The PDK used here is IHP SG13G2 with a modified .lib file: the timing, capacitance and power values were changed, while the .lef, .gds and wire RC files are unchanged. All results below are for the modified .lib, and differ from what the original PDK gives.

## config.mk

```make
export PLATFORM = ihp-sg13g2
export DESIGN_NAME = jump_target_packer
export DESIGN_NICKNAME = d
export VERILOG_FILES = /design/src/rtl/jump_target_packer.sv
export SDC_FILE = /design/constraint.sdc
export NUM_CORES = 1
export LEC_CHECK = 0
export BUFFER_PORTS_ARGS = -buffer_cell sg13g2_buf_2
export CORE_MARGIN = 25
export CORE_UTILIZATION = 50
export DETAILED_ROUTE_END_ITERATION = 16
export LIB_FILES = /design/modified/sg13g2_stdcell_typ_1p20V_25C.lib
export PLACE_DENSITY = 0.9
export SYNTH_ARGS = -nofsm -noshare
export SYNTH_HDL_FRONTEND = slang
export SYNTH_SLANG_ARGS = --single-unit
```

## constraint.sdc

```tcl
create_clock -name clk -period 2.3 [get_ports clk]
set_input_delay 0.46 -clock clk [delete_from_list [all_inputs] [get_ports clk]]
set_output_delay 0.46 -clock clk [all_outputs]
set_load 0.01 [all_outputs]
```

## src/rtl/jump_target_packer.sv

```systemverilog
// Multi-cycle J/JAL encoder: shifts a byte address into a 26-bit instr_index one bit per cycle.
// Optional `JUMP_REGION_CHECK_EN` enables the 256 MB region check (err_region); otherwise err_region is 0.
module jump_target_packer (
  input  logic        clk,
  input  logic        reset_n,
  input  logic        in_valid,
  output logic        in_ready,
  input  logic [31:0] target_addr,
  input  logic [31:0] pc_plus4,
  input  logic [1:0]  shift_amt,
  input  logic        link,
  output logic        out_valid,
  input  logic        out_ready,
  output logic [31:0] instr_word,
  output logic        err_align,
  output logic        err_region,
  output logic        busy
);

  typedef enum logic [1:0] {IDLE, SHIFT, CHECK, OUT} state_t;

  state_t      r_state;
  state_t      w_state_nxt;
  logic [31:0] r_work;
  logic [1:0]  r_cnt;
  logic        r_sticky;
  logic        r_link;
  logic [31:0] r_instr;
  logic        r_err_align;
  logic        r_err_region;
  logic        r_out_valid;
  logic        w_region_mis;
  logic [5:0]  w_opcode;
  logic        w_accept;

  assign w_accept = (r_state == IDLE) && in_valid;
  assign w_opcode = {5'b00001, r_link};

`ifdef JUMP_REGION_CHECK_EN
  // Target's top nibble is captured separately because r_work loses it while shifting.
  logic [3:0] r_pc_hi;
  logic [3:0] r_tgt_hi;

  always_ff @(posedge clk) begin
    if (!reset_n) begin
      r_pc_hi  <= 4'd0;
      r_tgt_hi <= 4'd0;
    end else if (w_accept) begin
      r_pc_hi  <= pc_plus4[31:28];
      r_tgt_hi <= target_addr[31:28];
    end
  end

  assign w_region_mis = (r_tgt_hi != r_pc_hi);
`else
  logic w_unused_pc;
  assign w_unused_pc  = ^pc_plus4;
  assign w_region_mis = 1'b0;
`endif

  always_ff @(posedge clk) begin
    if (!reset_n) r_state <= IDLE;
    else          r_state <= w_state_nxt;
  end

  always_comb begin
    w_state_nxt = r_state;
    case (r_state)
      IDLE:    if (in_valid) w_state_nxt = (shift_amt != 2'd0) ? SHIFT : CHECK;
      SHIFT:   if (r_cnt == 2'd1) w_state_nxt = CHECK;
      CHECK:   w_state_nxt = OUT;
      OUT:     if (out_ready) w_state_nxt = IDLE;
      default: w_state_nxt = IDLE;
    endcase
  end

  always_ff @(posedge clk) begin
    if (!reset_n) begin
      r_work       <= 32'd0;
      r_cnt        <= 2'd0;
      r_sticky     <= 1'b0;
      r_link       <= 1'b0;
      r_instr      <= 32'd0;
      r_err_align  <= 1'b0;
      r_err_region <= 1'b0;
      r_out_valid  <= 1'b0;
    end else begin
      case (r_state)
        IDLE: if (in_valid) begin
          r_work   <= target_addr;
          r_cnt    <= shift_amt;
          r_link   <= link;
          r_sticky <= 1'b0;
        end
        SHIFT: begin
          r_work   <= {1'b0, r_work[31:1]};
          r_sticky <= r_sticky | r_work[0];
          r_cnt    <= r_cnt - 2'd1;
        end
        CHECK: begin
          r_instr      <= {w_opcode, r_work[25:0]};
          r_err_align  <= r_sticky;
          r_err_region <= w_region_mis;
          r_out_valid  <= 1'b1;
        end
        OUT: if (out_ready) r_out_valid <= 1'b0;
        default: ;
      endcase
    end
  end

  assign in_ready   = (r_state == IDLE);
  assign busy       = (r_state != IDLE);
  assign out_valid  = r_out_valid;
  assign instr_word = r_instr;
  assign err_align  = r_err_align;
  assign err_region = r_err_region;

endmodule
```

## ihp-sg13g2_excerpts/config.mk

```make
# Some lines of ihp-sg13g2/config.mk
# The design's config.mk overrides what is set with ?=.
export DONT_USE_CELLS += \
sg13g2_lgcp_1 \
sg13g2_sighold \
sg13g2_slgcp_1 \
sg13g2_dfrbp_2
export IO_PLACER_V ?= Metal2
export IO_PLACER_H ?= Metal3
export CORE_MARGIN ?= 17.5
export PLACE_DENSITY ?= 0.65
export MIN_ROUTING_LAYER    ?= Metal2
export MAX_ROUTING_LAYER    ?= Metal5
```

## ihp-sg13g2_excerpts/tech.lef

```lef
# Some lines of ihp-sg13g2/lef/sg13g2_tech.lef
LAYER Metal2
  TYPE ROUTING ;
  DIRECTION VERTICAL ;
  PITCH 0.48 ;
  WIDTH 0.20 ;
END Metal2
LAYER Metal3
  TYPE ROUTING ;
  DIRECTION HORIZONTAL ;
  PITCH 0.42 ;
  WIDTH 0.20 ;
END Metal3
LAYER Metal4
  TYPE ROUTING ;
  DIRECTION VERTICAL ;
  PITCH 0.48 ;
  WIDTH 0.20 ;
END Metal4
LAYER Metal5
  TYPE ROUTING ;
  DIRECTION HORIZONTAL ;
  PITCH 0.42 ;
  WIDTH 0.20 ;
END Metal5
# Some lines of ihp-sg13g2/lef/sg13g2_stdcell.lef
SITE CoreSite
  CLASS CORE ;
  SIZE 0.48 BY 3.78 ;
END CoreSite
```

## ihp-sg13g2_excerpts/setRC.tcl

```tcl
# Some lines of ihp-sg13g2/setRC.tcl
# kohm/um and pF/um, for estimates until the routed wires are extracted.
set_layer_rc -layer Metal2 -resistance 2.53519E-03 -capacitance 1.69121E-04
set_layer_rc -layer Metal3 -resistance 1.54329E-03 -capacitance 1.82832E-04
set_layer_rc -layer Metal4 -resistance 6.31424E-04 -capacitance 1.66454E-04
set_layer_rc -layer Metal5 -resistance 6.84051E-04 -capacitance 8.57431E-05
set_wire_rc -signal -resistance 2.07259E-03 -capacitance 1.73072E-04
set_wire_rc -clock -resistance 2.48603E-03 -capacitance 1.44812E-04
```

## ihp-sg13g2_excerpts/modified/cells.lib

```liberty
/* modified .lib: these are not the original PDK's values */
/* An excerpt, not the whole library; the values are the modified ones that the flow read. It holds,
   for a selection of cell families, the type with the most instances after synthesis of the first
   run. It also covers part of the worst setup path after layout of the first run. Some of that
   path's arcs have their delay table, with only the index points near the path's slews and loads.
   Further tables are examples, with their first few index points only. Other cells, attributes and
   tables are omitted. */
/* /design/modified/sg13g2_stdcell_typ_1p20V_25C.lib (modified) */
library (sg13g2_stdcell_typ_1p20V_25C) {
  delay_model : table_lookup;
  capacitive_load_unit (1,pf);
  leakage_power_unit : "1pW";
  time_unit : "1ns";
  voltage_unit : "1V";
  nom_voltage : 1.2;
  power_lut_template (POWER_7x7ds1) {
    variable_1 : input_transition_time;
    variable_2 : total_output_net_capacitance;
  }
  lu_table_template (TIMING_DELAY_7x7ds1) {
    variable_1 : input_net_transition;
    variable_2 : total_output_net_capacitance;
  }
  power_lut_template (passive_POWER_7x1ds1) {
    variable_1 : input_transition_time;
  }
  cell (sg13g2_a21oi_1) {
    area : 9.072;
    cell_leakage_power : 186.598;
    pin (Y) {
      direction : "output";
      function : "!((A1*A2)+B1)";
      max_capacitance : 0.3;
      timing () {
        related_pin : "A1";
        timing_sense : negative_unate;
        timing_type : combinational;
        cell_rise (TIMING_DELAY_7x7ds1) {
          index_1 ("0.0186, 0.0966, 0.174");
          index_2 ("0.001, 0.0234, 0.039");
          values ( \
            "0.0361209, 0.137601, 0.206927", \
            "0.0559388, 0.162595, 0.232247", \
            "0.0667872, 0.183608, 0.254146" \
          );
        }
      }
      internal_power () {
        related_pin : "B1";
        rise_power (POWER_7x7ds1) {
          index_1 ("0.0186, 0.0966");
          index_2 ("0.001, 0.0234, 0.039");
          values ( \
            "0.0029985, 0.00359676, 0.00354158", \
            "0.00291902, 0.00326401, 0.00332823" \
          );
        }
      }
    }
    pin (A1) {
      direction : "input";
      capacitance : 0.00210974;
    }
    pin (A2) {
      direction : "input";
      capacitance : 0.00213464;
    }
    pin (B1) {
      direction : "input";
      capacitance : 0.0020148;
    }
  }
  cell (sg13g2_and2_1) {
    area : 9.072;
    cell_leakage_power : 110.088;
    pin (X) {
      direction : "output";
      function : "(A*B)";
      max_capacitance : 0.3;
      timing () {
        related_pin : "A";
        timing_sense : positive_unate;
        timing_type : combinational;
        cell_rise (TIMING_DELAY_7x7ds1) {
          index_1 ("0.0186, 0.0966");
          index_2 ("0.001, 0.0234, 0.039");
          values ( \
            "0.0550269, 0.112118, 0.148392", \
            "0.0817444, 0.139643, 0.175854" \
          );
        }
      }
    }
    pin (A) {
      direction : "input";
      capacitance : 0.00180522;
    }
    pin (B) {
      direction : "input";
      capacitance : 0.00180065;
    }
  }
  cell (sg13g2_buf_1) {
    area : 7.2576;
    cell_leakage_power : 129.071;
    pin (X) {
      direction : "output";
      function : "A";
      max_capacitance : 0.3;
      timing () {
        related_pin : "A";
        timing_sense : positive_unate;
        timing_type : combinational;
        cell_fall (TIMING_DELAY_7x7ds1) {
          index_1 ("0.0186, 0.0966, 0.174");
          index_2 ("0.001, 0.0234, 0.039, 0.0648");
          values ( \
            "0.0400507, 0.0819972, 0.108508, 0.152128", \
            "0.0649658, 0.108023, 0.134585, 0.178239", \
            "0.08012, 0.124233, 0.150877, 0.194647" \
          );
        }
      }
    }
    pin (A) {
      direction : "input";
      capacitance : 0.00235393;
    }
  }
  cell (sg13g2_buf_2) {
    area : 9.072;
    pin (X) {
      direction : "output";
      function : "A";
      max_capacitance : 0.6;
      timing () {
        related_pin : "A";
        timing_sense : positive_unate;
        timing_type : combinational;
        cell_fall (TIMING_DELAY_7x7ds1) {
          index_1 ("0.0186, 0.0966");
          index_2 ("0.001, 0.0468");
          values ( \
            "0.0463963, 0.0931517", \
            "0.0739698, 0.121713" \
          );
        }
      }
    }
    pin (A) {
      direction : "input";
      capacitance : 0.00272403;
    }
  }
  cell (sg13g2_dfrbpq_1) {
    area : 48.9888;
    cell_leakage_power : 413.518;
    pin (Q) {
      direction : "output";
      function : "IQ";
      max_capacitance : 0.3;
      timing () {
        related_pin : "CLK";
        timing_sense : non_unate;
        timing_type : rising_edge;
        cell_fall (TIMING_DELAY_7x7ds1) {
          index_1 ("0.0186, 0.0966");
          index_2 ("0.0234, 0.039");
          values ( \
            "0.173568, 0.202297", \
            "0.204888, 0.23373" \
          );
        }
      }
    }
    pin (CLK) {
      direction : "input";
      capacitance : 0.00213265;
      internal_power () {
        rise_power (passive_POWER_7x1ds1) {
          index_1 ("0.0186, 0.0966, 0.174");
          values ( \
            "0.0215413, 0.020788, 0.0208395" \
          );
        }
      }
    }
    pin (D) {
      direction : "input";
      capacitance : 0.00109311;
    }
    pin (RESET_B) {
      direction : "input";
      capacitance : 0.00391673;
    }
    ff (IQ,IQN) {
      clear : "RESET_B'";
      clocked_on : "CLK";
      next_state : "D";
    }
  }
  cell (sg13g2_inv_1) {
    area : 5.4432;
    cell_leakage_power : 56.7029;
    pin (Y) {
      direction : "output";
      function : "!(A)";
      max_capacitance : 0.3;
      timing () {
        related_pin : "A";
        timing_sense : negative_unate;
        timing_type : combinational;
        cell_fall (TIMING_DELAY_7x7ds1) {
          index_1 ("0.0186, 0.0966, 0.174");
          index_2 ("0.001, 0.0234, 0.039");
          values ( \
            "0.0169012, 0.061326, 0.0906168", \
            "0.0337316, 0.100172, 0.13216", \
            "0.0428458, 0.129111, 0.166746" \
          );
        }
      }
    }
    pin (A) {
      direction : "input";
      capacitance : 0.00272408;
    }
  }
  cell (sg13g2_mux2_2) {
    area : 19.9584;
    cell_leakage_power : 244.341;
    pin (X) {
      direction : "output";
      function : "(!S*A0)+(S*A1)";
      max_capacitance : 0.6;
      timing () {
        related_pin : "A0";
        timing_sense : positive_unate;
        timing_type : combinational;
        cell_rise (TIMING_DELAY_7x7ds1) {
          index_1 ("0.0186, 0.0966, 0.174");
          index_2 ("0.001, 0.0468, 0.078");
          values ( \
            "0.125116, 0.233189, 0.294644", \
            "0.177488, 0.286183, 0.347536", \
            "0.215535, 0.326512, 0.387846" \
          );
        }
      }
    }
    pin (A0) {
      direction : "input";
      capacitance : 0.00257803;
    }
    pin (A1) {
      direction : "input";
      capacitance : 0.002674;
    }
    pin (S) {
      direction : "input";
      capacitance : 0.00468923;
    }
  }
  cell (sg13g2_nand2_1) {
    area : 7.2576;
    cell_leakage_power : 95.8698;
    pin (Y) {
      direction : "output";
      function : "!(A*B)";
      max_capacitance : 0.3;
      timing () {
        related_pin : "A";
        timing_sense : negative_unate;
        timing_type : combinational;
        cell_rise (TIMING_DELAY_7x7ds1) {
          index_1 ("0.0186, 0.0966, 0.174");
          index_2 ("0.001, 0.0234");
          values ( \
            "0.0181744, 0.0694882", \
            "0.0349645, 0.10361", \
            "0.0433434, 0.130646" \
          );
        }
      }
      internal_power () {
        related_pin : "B";
        rise_power (POWER_7x7ds1) {
          index_1 ("0.0186, 0.0966, 0.174");
          index_2 ("0.001, 0.0234");
          values ( \
            "0.00253196, 0.00272346", \
            "0.00233394, 0.00254677", \
            "0.00248495, 0.00246672" \
          );
        }
      }
    }
    pin (A) {
      direction : "input";
      capacitance : 0.00202015;
    }
    pin (B) {
      direction : "input";
      capacitance : 0.00208468;
    }
  }
  cell (sg13g2_nor2_1) {
    area : 7.2576;
    cell_leakage_power : 92.8743;
    pin (Y) {
      direction : "output";
      function : "!(A+B)";
      max_capacitance : 0.3;
    }
    pin (A) {
      direction : "input";
      capacitance : 0.00212848;
    }
    pin (B) {
      direction : "input";
      capacitance : 0.00204334;
    }
  }
  cell (sg13g2_nor2_2) {
    area : 10.8864;
    pin (Y) {
      direction : "output";
      function : "!(A+B)";
      max_capacitance : 0.3;
      timing () {
        related_pin : "B";
        timing_sense : negative_unate;
        timing_type : combinational;
        cell_rise (TIMING_DELAY_7x7ds1) {
          index_1 ("0.0186, 0.0966");
          index_2 ("0.001, 0.0234, 0.039");
          values ( \
            "0.0410004, 0.131099, 0.191367", \
            "0.0680921, 0.175879, 0.237501" \
          );
        }
      }
    }
    pin (A) {
      direction : "input";
      capacitance : 0.00406232;
    }
    pin (B) {
      direction : "input";
      capacitance : 0.00392302;
    }
  }
  cell (sg13g2_o21ai_1) {
    area : 9.072;
    cell_leakage_power : 146.902;
    pin (Y) {
      direction : "output";
      function : "!((A1+A2)*B1)";
      max_capacitance : 0.3;
      timing () {
        related_pin : "A1";
        timing_sense : negative_unate;
        timing_type : combinational;
        cell_rise (TIMING_DELAY_7x7ds1) {
          index_1 ("0.0186, 0.0966");
          index_2 ("0.001, 0.0234, 0.039");
          values ( \
            "0.0835519, 0.279534, 0.41373", \
            "0.119185, 0.32004, 0.45459" \
          );
        }
      }
    }
    pin (A1) {
      direction : "input";
      capacitance : 0.00286582;
    }
    pin (A2) {
      direction : "input";
      capacitance : 0.00283951;
    }
    pin (B1) {
      direction : "input";
      capacitance : 0.00272819;
    }
  }
  cell (sg13g2_tiehi) {
    area : 7.2576;
    cell_leakage_power : 44.7109;
    pin (L_HI) {
      direction : "output";
      function : "1";
    }
  }
  cell (sg13g2_xor2_1) {
    area : 14.5152;
    cell_leakage_power : 136.765;
    pin (X) {
      direction : "output";
      function : "(A^B)";
      max_capacitance : 0.3;
      timing () {
        related_pin : "A";
        timing_sense : non_unate;
        timing_type : combinational;
        cell_rise (TIMING_DELAY_7x7ds1) {
          index_1 ("0.0186, 0.0966, 0.174");
          index_2 ("0.001, 0.0234, 0.039");
          values ( \
            "0.0687097, 0.22308, 0.328809", \
            "0.102187, 0.261807, 0.36788", \
            "0.122674, 0.294407, 0.401367" \
          );
        }
      }
    }
    pin (A) {
      direction : "input";
      capacitance : 0.00448131;
    }
    pin (B) {
      direction : "input";
      capacitance : 0.00400578;
    }
  }
}
```

(results with the modified .lib)
# Word-level counts from Yosys, hierarchy flattened
# Cells that the tools add are included.
# W data, S select, Z words.
[totals]
reg_bits = 68
in_bits = 71
out_inout_bits = 37
[classes]
add_sub_neg = 1
n_eq_ne = 7
muxes = 13
bitwise = 1
n_reduce_logical = 9
[op_table]
columns = ["op", "n"]
rows = [
  ["$pmux W32 S2", 1],
  ["$mux W32", 1],
  ["$mux W2", 5],
  ["$pmux W2 S4", 1],
  ["$reduce_bool A2 Y1", 4],
  ["$ne A2 B2 Y1 const B", 3],
  ["$reduce_and A2 Y1", 3],
  ["$eq A2 B1 Y1 const B", 2],
  ["$eq A2 B2 Y1 const B", 2],
  ["$pmux W1 S2", 2],
  ["$pmux W2 S2", 1],
  ["$reduce_and A3 Y1", 1],
  ["$logic_not A2 Y1", 1],
  ["$mux W1", 2],
  ["$sub A2 B1 Y2 const B", 1],
  ["$or A1 B1 Y1", 1],
]

# Longest topological paths before layout
# Gate-level depths: netlist of the first run.
[depth]
depth_word = 4
ltp_mapped = 6
mapped_depth_nobuf = 4

# Least setup slack after synthesis of the first run
# No wires, ideal clock.
[synth_path]
path_kind = "input port to flip-flop"
startpoint = "input in_valid"
endpoint = "register r_work[10]"
arrival_time_ns = 0.859
path_slack_ns = 1.342
path_stages = 6
path_cell_list = "nor2_1 nor2_1 buf_2 buf_1 o21ai_1 a21oi_1"
[synth_between]
elab_chain_len = 2
[synth_rtl]
columns = ["element", "line", "rtl"]
rows = [
  ["from (decl)", "6", "input logic in_valid,"],
  ["$ne A2 B2 Y1 (no line)", "--", ""],
  ["$reduce_and A2 Y1 (no line)", "--", ""],
  ["to (signal assigned)", "90", "r_work <= target_addr;"],
  ["to (signal assigned)", "96", "r_work <= {1'b0, r_work[31:1]};"],
  ["to (decl)", "24", "logic [31:0] r_work;"],
]
# No other way between the ends.
# A chain may end at the register's enable or synchronous reset.

# Worst setup path after layout of the first run
[layout_path]
startpoint = "register r_state[0]"
endpoint = "output busy"
[layout_between]
elab_chain_len = 1
[layout_rtl]
columns = ["element", "line", "rtl"]
rows = [
  ["from (decl)", "22", "state_t r_state;"],
  ["from (signal assigned)", "63", "else r_state <= w_state_nxt;"],
  ["$reduce_bool A2 Y1", "113", "assign busy = (r_state != IDLE);"],
  ["to (decl)", "17", "output logic busy"],
]
# No other way between the ends.

# Use of the excerpt's cells after synthesis of the first run
[synth_cells_by_type]
columns = ["cell", "n", "area_um2"]
rows = [
  ["a21oi_1", 91, 825.6],
  ["nand2_1", 90, 653.2],
  ["dfrbpq_1", 68, 3331.2],
  ["o21ai_1", 37, 335.7],
  ["buf_1", 24, 174.2],
  ["nor2_1", 9, 65.3],
  ["buf_2", 7, 63.5],
  ["inv_1", 4, 21.8],
  ["and2_1", 3, 27.2],
  ["mux2_2", 1, 20.0],
  ["xor2_1", 1, 14.5],
  ["nor2_2", 1, 10.9],
  ["tiehi", 1, 7.3],
  ["types not in the excerpt (11)", 18, 212.2],
  ["all cells", 355, 5762.5],
]

# Slew, load and delay along the final worst setup path of the first run
# Extracted parasitics: loads include the wires, and delays are computed at the effective capacitance, not at the whole load.
[layout_path_start]
path_kind = "flip-flop to output port"
launch_clock_arrival_ns = 0.2467
[layout_arcs]
columns = ["cell", "pins", "edges", "input_wire_delay_ns", "in_slew_ns", "load_pF", "arc_delay_ns"]
rows = [
  ["dfrbpq_1", "CLK->Q", "rise->fall", 0.0000, 0.0214, 0.0260, 0.1791],
  ["buf_1", "A->X", "fall->fall", 0.0006, 0.0709, 0.0289, 0.1086],
  ["nor2_2", "B->Y", "fall->rise", 0.0003, 0.0727, 0.0182, 0.1382],
  ["inv_1", "A->Y", "rise->fall", 0.0001, 0.1272, 0.0036, 0.0460],
  ["buf_2", "A->X", "fall->fall", 0.0000, 0.0309, 0.0136, 0.0636],
]
[layout_capture]
arrival_time_ns = 0.7833
required_ns = 1.8400
path_slack_ns = 1.0567

(results with the modified .lib)
==> flow_summary.toml, run 1 <==
[logic_synthesis]
avgSynthCellArea_um2 = 16.2
synth_seq_cells = 68
ys_top_cells_by_count = "a21oi_1, nand2_1, dfrbpq_1"
yosysWarningCount = 1
synth_ff_type = "dfrbpq_1"
synth-seq-area-share = 0.578
yosysUniqueCellTypes = 24
synth_most_common_cell = "a21oi_1"
synth_top_area_frac = 0.578
yosysTopAreaCell = "dfrbpq_1"
synth_area_leaders = "dfrbpq_1, a21oi_1, nand2_1"
synth_area_um2 = 5760
synthCells = 355

[floorplan]
io_pins = 108
initial_utilization = 0.511
dieWidth_um = 157
die_area_um2 = 24800
num_tap_cells = 0
die_y_um = 157
num_rows = 28
core_area_um2 = 11300

[route]
metal3WireLength_um = 4940
first_pass_iters = 4
num_vias = 2767
route.metal4.wl_um = 369
finalWirelength_um = 11800
drt_iter0_markers = 182
wl_metal2_um = 6440
via_per_inst = 5.25
ant_nets = 0
post-route-drc-count = 0
wl_per_cell_um = 22.3

[placed_design]
io_buffers = 70
dpl.hpwl_um = 9390
pre_cts_ws_ns = 0.848
gp_congestion = 0.539
post-place-cells = 498

[layout]
fill_cells = 585
fin_util = 0.654
area_growth_pct = 28.1
final_cell_count_no_fill = 527
final_layout_size_suffix_gt1_frac = 0.173
fin_nets = 588
antenna_cells = 0

[worst_hold_path]
hold_class = "reg2reg"
holdPathStages = 2

[global_route]
grt_pass1_wl_um = 17800
grt_overflow = 0
grt_max_degree = 17
grt_usage = 0.0669
grt_antenna_before_repair = 0
first_global_vias = 2722

[setup_path]
crit_arrival_ns = 0.78
path_class = "reg2out"
worstSetupStartpointType = "flop"
required_ns = 1.84
endpoint_kind = "primary output"
critPathMaxFanout = 8
rr_worst_depth = 6

[run_status]
violations = "max-fanout violations"
status = "finished, violations left"

[sta]
skew_ns = 0.00684
fin_setup_tns_ns = 0
final.period_utilization = 0.541
worstMarginPinSlew_ns = 0.386
rsz0062_at_grt = "no"
drv_fanout = 1
slew_viol_final = 0
relSlewSlack = 0.846
fin_crit_ns = 1.24
clock.fmax_mhz = 804
setup_viol = 0
finalHoldViolCount = 0
worst_slack_ns = 1.06

[clocking]
cts_root_buf = "buf_4"
clk_path_buf_depth = 2
cts_setup_buffers = 0
ctsHoldBuffers = 0
h-tree-depth = 4
path_clk_slew_ns = 0.02
clkLatencyLatePin_ns = 0.25
cts_tree = "built"
cts_sinks = 68
cts_resized = 0
cts_buffers = 17

[job]
cap_viol_max_count = 0

[power]
vdd_drop_max_v = 0.00659
p_per_area_nw_per_um2 = 651
p_total_mw = 4.80
power.leakage_nw = 244
-- stage by stage --
step | cell area, um2 | hold WS, ns
2_1_floorplan | 6280 | 0.210
3_3_place_gp | 6900 | 0.220
3_5_place_dp | 6900 | 0.224
4_1_cts | 7380 | 0.229
5_1_grt | 7380 | 0.230
6_report | 7380 | 0.226
-- cells by family after synthesis --
kind of cell / count (synthesis) / synth area share
buffers and inverters: 36 / 0.0491
other: 2 / 0.00252
and+or+nand+nor: 113 / 0.149
AOI/OAI and AO/OA: 133 / 0.212
DFF: 68 / 0.578
xor gates and xnor gates: 1 / 0.00252
muxes: 2 / 0.00661
-- cell type report --
type                            count  area, um2  area share
Clock buffer                       29        479      0.0649
Inverter                            4       21.8     0.00295
Tie cell                           73        530      0.0718
Sequential cell                    68       3330       0.451
Multi-Input combinational cell    249       2130       0.289
Timing Repair Buffer              104        884       0.120
-- path summary, 6_finish.rpt --
| path | slack, ns | startpoint | endpoint |
|---|---|---|---|
| worst max-delay path | 1.06 | r_state[0] | busy |
| worst min-delay path | 0.23 | instr_word[17] | instr_word[17] |
| worst max register to register | 1.14 | r_state[0] | r_work[23] |
| worst min register to register | 0.23 | instr_word[17] | instr_word[17] |
-- state kept, by name, summed over array words and instances (netlist names) --
| signal | flops |
|---|---|
| instr_word | 28 |
| err_align | 1 |
| r_work | 32 |
| r_link | 1 |
| out_valid | 1 |
| r_state | 2 |
| r_sticky | 1 |
| r_cnt | 2 |
-- power breakdown --
part	internal (mW)	switching, mW
sequential	3.47	0.0538
clock	0.590	0.302
combinational	0.174	0.207
total	4.24	0.563
-- worst max-delay path, stage by stage (launching register included) --
cell and delay, ns:
dfrbpq_1 0.18, buf_1 0.11, nor2_2 0.14, inv_1 0.05
buf_2 0.06
-- cell usage in the layout, fill, tap and decap left out --
cell type,n
a21o_1,2
a21oi_1,91
a221oi_1,1
a22oi_1,2
and2_1,3
and4_1,1
buf_1,45
buf_2,71
buf_4,1
buf_8,16
dfrbpq_1,68
inv_1,4
mux2_1,1
mux2_2,1
nand2_1,90
nand2b_1,4
nand2b_2,1
nand3_1,3
nor2_1,9
nor2_2,1
nor2b_1,1
o21ai_1,37
tiehi,68
tielo,5
xor2_1,1
-- per-layer routing --
metal,vias to the layer above,track usage,part of all wire
Metal1,1505,-,-
Metal2,1188,0.175,0.55
Metal3,74,0.0999,0.42
Metal4,0,0.00169,0.031
Metal5,-,0,0
No activity file was read; power rests on OpenSTA's default activity.
==> inputs of run 2 (changes only) <==
clock period = 1.24 ns   (was 2.3 ns; I/O delays follow)
(results with the modified .lib)
==> run 2 against run 1 <==
The flow still finishes with violations (max-fanout violations). Wire length rose by 3.5%. Critical path depth rose by 2. Die area did not move. Combinational power rose by 88%. Final cell count rose by 0.76%. Global-route usage rose by 0.19 points. Core utilization rose by 0.27 points. Clock-buffer cell count did not move. Register-to-register slack got worse by 0.92 ns. Non-clock buffer count rose by 4. First-iteration DRC count rose by 14%. Sequential share of layout area fell by 0.19 points. Critical endpoint is now r_work[13]. Largest power group unchanged. Highest routed layer is now Metal5.
==> flow_summary.toml, run 2 (synthesis results as in run 1) <==
[run_status]
status = "finished, violations left"
violations = "max-fanout violations"

[setup_path]
reg2reg_slack_ns = 0.22
path_cells = "buf_1, o21ai_1, buf_1, buf_1, a21oi_1, a21oi_1"
cpMaxStageDelayCell = "o21ai_1"
required_ns = 1.38
slowest_delay_ns = 0.25
endpoint_kind = "flop"
critPathMaxFanout = 8
rr_startpoint = "r_state[0]"
rr_worst_depth = 6
crit_arrival_ns = 1.16
path_delay_family = "buffers and inverters"
worstSetupStartpointType = "flop"
crit_buf_inv = 3
cpMostUsedCell = "buf_1"
cp-startpoint = "r_state[0]"
r2r-end = "r_work[13]"
path_class = "reg2reg"

[placed_design]
gp_congestion = 0.539
pre_cts_ws_ns = 0.208
dpl.hpwl_um = 9850
io_buffers = 70

[clocking]
cts_tree = "built"
cts_buffers = 17
path_clk_slew_ns = 0.02
cts_setup_buffers = 0
cts_sinks = 68
clk_path_buf_depth = 2
h-tree-depth = 4
ctsHoldBuffers = 0
cts_resized = 0
clkLatencyLatePin_ns = 0.25
cts_root_buf = "buf_4"

[layout]
final_common_cell = "a21oi_1"
fin_nets = 592
area_growth_pct = 28.6
regMostFlops = "r_work"
antenna_cells = 0
largest_register_ffs = 32
fin_util = 0.657
final_layout_size_suffix_gt1_frac = 0.173
layout_common_cells = "a21oi_1, nand2_1, buf_2"
fill_cells = 597
seqCellArea_um2 = 3330
multi_input_comb_area_um2 = 2130

[sta]
slew_viol_final = 0
setup_viol = 0
relSlewSlack = 0.900
clock.fmax_mhz = 980
skew_ns = 0.00258
finalHoldViolCount = 0
final.period_utilization = 0.823
fin_crit_ns = 1.02
fin_setup_tns_ns = 0
worstMarginPinSlew_ns = 0.251
rsz0062_at_grt = "no"
drv_fanout = 1
worst_slack_ns = 0.220

[power]
seqPwrFrac = 0.734
power.internal_mw = 7.86
p_per_area_nw_per_um2 = 1200
switchingPower_mw = 1.05
vdd_drop_max_v = 0.0320
p_total_mw = 8.92
swShare = 0.118
power.leakage_nw = 240
comb_power_share = 0.080
clkPwrFrac = 0.186

[route]
num_vias = 2824
ant_nets = 0
via_per_inst = 5.32
wl_per_cell_um = 22.9
first_pass_iters = 4
finalWirelength_um = 12200
drt_iter0_markers = 207
post-route-drc-count = 0

[worst_hold_path]
hp-start = "target_addr[16]"
holdPathStages = 3
hold_class = "in2reg"
hold_end = "r_work[16]"

[floorplan]
io_pins = 108
core_area_um2 = 11300
die_area_um2 = 24800
num_rows = 28
initial_utilization = 0.511
dieWidth_um = 157
num_tap_cells = 0
die_y_um = 157

[global_route]
grt_pass1_wl_um = 18400
grt_antenna_before_repair = 0
grt_usage = 0.0689
grt_overflow = 0
grt_max_degree = 17
first_global_vias = 2825

[job]
cap_viol_max_count = 0
[run 2: per-layer routing]
layer	routed length [um]	global-route usage	part of all wire
Metal5	3	0	0.00025
Metal4	356	0	0.029
Metal3	5050	0.100	0.41
Metal2	6750	0.185	0.56
[run 2: worst max-delay path by stage]
stage,end,slack (ns),cells past startpoint
detailed placement,r_work[13],0.21,6
finish,r_work[13],0.22,6
floorplan,r_link,0.44,4
CTS,r_work[13],0.22,6
global placement,r_work[12],0.22,6
global route,r_work[13],0.1,7
[run 2: through the flow]
stage	cells	hold WS [ns]	cell area (um2)
CTS	531	0.114	7410
finish	531	0.124	7410
global placement	502	0.220	6930
global route	531	0.103	7410
detailed placement	502	0.224	6930
floorplan	426	0.210	6280
[run 2: worst reg2reg max path: stages (launching register included)]
cell      delay [ns]
dfrbpq_1        0.17
buf_1           0.10
o21ai_1         0.25
buf_1           0.15
buf_1           0.13
a21oi_1         0.04
a21oi_1         0.06
[run 2: cell type report]
type / instances / share of cell area
flip-flops and latches: 68 / 0.450
multi-input cells: 249 / 0.288
repair buffers: 108 / 0.123
tie cells: 73 / 0.0715
clock buffers: 29 / 0.0646
inverters: 4 / 0.00294
[run 2: power groups by stage]
| stage | logic [mW] | registers, mW | clock network (mW) |
|---|---|---|---|
| global placement | 0.680 | 6.57 | 0 |
| CTS | 0.717 | 6.54 | 1.69 |
| floorplan | 0.471 | 6.56 | 0 |
| finish | 0.717 | 6.54 | 1.66 |
| detailed placement | 0.714 | 6.58 | 0 |
| global route | 0.815 | 6.56 | 1.80 |
==> inputs of run 3 (changes only) <==
ABC_AREA = 1   (was not set)
CORE_UTILIZATION = 49   (was 50)
clock period = 0.9 ns   (was 1.24 ns; I/O delays follow)
(results with the modified .lib)
==> run 3 against run 2 <==
The flow still finishes with violations (max-fanout violations). Critical endpoint is now busy. Sequential power grew 42%. Register-to-register slack lost 0.14 ns. Hold slack lost 0.063 ns. First-iteration DRC count grew 17%. Critical path depth shrank 3. Wire length grew 11%. Critical path type is now reg2out. Highest routed layer unchanged. Non-clock buffer count grew 6. Final cell count grew 15%. Largest cell class unchanged. Combinational power grew 120%.
==> flow_summary.toml, run 3 <==
[global_route]
grt_pass1_wl_um = 21600
grt_overflow = 0
grt_usage = 0.0678
grt_max_degree = 17
top_usage_layer = "Metal2"
first_global_vias = 3307
grt_antenna_before_repair = 0
use_metal3 = 0.101
grtUsagemetal2 = 0.178
gr-usage-metal4 = 0.00127

[layout]
fin_nets = 669
final_layout_size_suffix_gt1_frac = 0.368
regMostFlops = "r_work"
antenna_cells = 0
layout_common_cells = "nand2_2, nand2_1, buf_2"
final_common_cell = "nand2_2"
final_area_um2 = 8330
area_growth_pct = 23.2
largest_register_ffs = 32

[logic_synthesis]
yosysTopAreaCell = "dfrbpq_1"
synth_seq_cells = 68
synth_area_um2 = 6760
ys_top_cells_by_count = "nand2_2, nand2_1, dfrbpq_1"
avgSynthCellArea_um2 = 15.9
yosysUniqueCellTypes = 20
yosysWarningCount = 1
synth-seq-area-share = 0.493
synth_area_leaders = "dfrbpq_1, nand2_2, nand2_1"
synthCells = 425
synth_most_common_cell = "nand2_2"
synth_ff_type = "dfrbpq_1"
synth_top_area_frac = 0.493

[sta]
skew_ns = 0.00290
slew_viol_final = 0
rsz0062_at_grt = "no"
final.period_utilization = 0.934
fin_setup_tns_ns = 0
finalHoldViolCount = 0
fin_crit_ns = 0.841
whs_ns = 0.0608
relSlewSlack = 0.939
worstMarginPinSlew_ns = 0.153
setup_viol = 0
worst_slack_ns = 0.0593
drv_fanout = 1
clock.fmax_mhz = 1190

[route]
post-route-drc-count = 0
via_per_inst = 5.07
wl_per_cell_um = 22.2
ant_nets = 0
finalWirelength_um = 13500
num_vias = 3084
drt_iter0_markers = 243
first_pass_iters = 4

[job]
cap_viol_max_count = 0

[power]
vdd_drop_max_v = 0.0201
power.leakage_nw = 308
p_per_area_nw_per_um2 = 1580

[setup_path]
worstSetupStartpointType = "flop"
path_delay_family = "flip-flops"
required_ns = 0.72
crit_buf_inv = 2
rr_worst_depth = 6
reg2reg_slack_ns = 0.08
path_cells = "nor2_2, inv_1, buf_2"
endpoint_kind = "primary output"
crit_arrival_ns = 0.66
slowest_delay_ns = 0.19
critPathMaxFanout = 6
rr_startpoint = "r_state[0]"
path_class = "reg2out"
r2r-end = "instr_word[20]"
cpMaxStageDelayCell = "dfrbpq_2"

[floorplan]
num_tap_cells = 0
io_pins = 108
num_rows = 30
die_area_um2 = 28000
die_y_um = 167
initial_utilization = 0.511
dieWidth_um = 167
core_area_um2 = 13200

[clocking]
cts_tree = "built"
clk_path_buf_depth = 2
h-tree-depth = 4
cts_root_buf = "buf_4"
cts_buffers = 17
path_clk_slew_ns = 0.02
clkLatencyLatePin_ns = 0.25
cts_sinks = 68
ctsHoldBuffers = 0

[placed_design]
io_buffers = 70
placedInstanceArea_um2 = 7840
dpl.hpwl_um = 10700
gp_congestion = 0.522
pre_cts_ws_ns = 0.0431

[worst_hold_path]
hold_class = "in2reg"
holdPathStages = 3
hp-start = "target_addr[31]"
hold_end = "r_work[31]"

[run_status]
violations = "max-fanout violations"
status = "finished, violations left"
run 3: cell types whose count changed after synthesis, sizes merged, moves of 5 or more:
| cell | delta |
|---|---|
| nor2 | -9 |
| o21ai | -7 |
| a21oi | -19 |
| nand2b | -5 |
| nand2 | +80 |
| inv | +38 |
run 3: per-layer routing:
| layer | part of all wire | routed length [um] |
|---|---|---|
| Metal2 | 0.54 | 7330 |
| Metal3 | 0.42 | 5720 |
| Metal5 | 0.00052 | 7 |
| Metal4 | 0.032 | 438 |
run 3: how the worst max path moves through the flow:
stage                     slack, ns  depth (start not counted)       start         end
after floorplan                0.27                          8  r_state[1]  r_work[14]
after global placement         0.08                          8  r_state[1]  r_work[20]
after detailed placement       0.04                          8  r_state[1]  r_work[30]
after CTS                     0.007                          3  r_state[1]        busy
after global routing          0.005                          3  r_state[1]        busy
final                          0.06                          3  r_state[1]        busy
run 3: final cells by class:
class	count	area, um2
multi-input combinational	282	2740
inverter	42	265
fill	689	4900
sequential	68	3330
timing repair buffer	114	978
tie	73	530
clock buffer	29	479
run 3: worst min-delay path, stage by stage:
cell and delay (ns):
buf_2 0.04, nand2_1 0.02, a21oi_1 0.03
run 3: power by group:
group          switching (mW)  internal [mW]  total [mW]
Combinational           0.835          0.726        1.56
Clock                   0.803           1.51        2.31
Sequential              0.172           9.09        9.27
Total                    1.81           11.3        13.1
run 3: repair_timing:
action,CTS,global route
setup buffers,0,1
endpoints found under the setup margin,1,24
pin swaps,1,1
gates resized for setup,0,1
run 3: cell families after synthesis:
kind of cell | Yosys count | share of synthesized area
compound gates | 103 | 0.163
flops | 68 | 0.493
buf+inv | 73 | 0.0996
simple gates | 179 | 0.242
other cells | 2 | 0.00215
run 3: stage by stage:
step / std cells / utilization / power [mW]
after floorplan: 496 / - / 10.5
after global placement: 578 / 0.593 / 10.8
after global routing: 608 / 0.629 / 13.5
after detailed placement: 578 / 0.593 / 10.9
final: 608 / 0.629 / 13.1
after CTS: 607 / 0.629 / 13.2
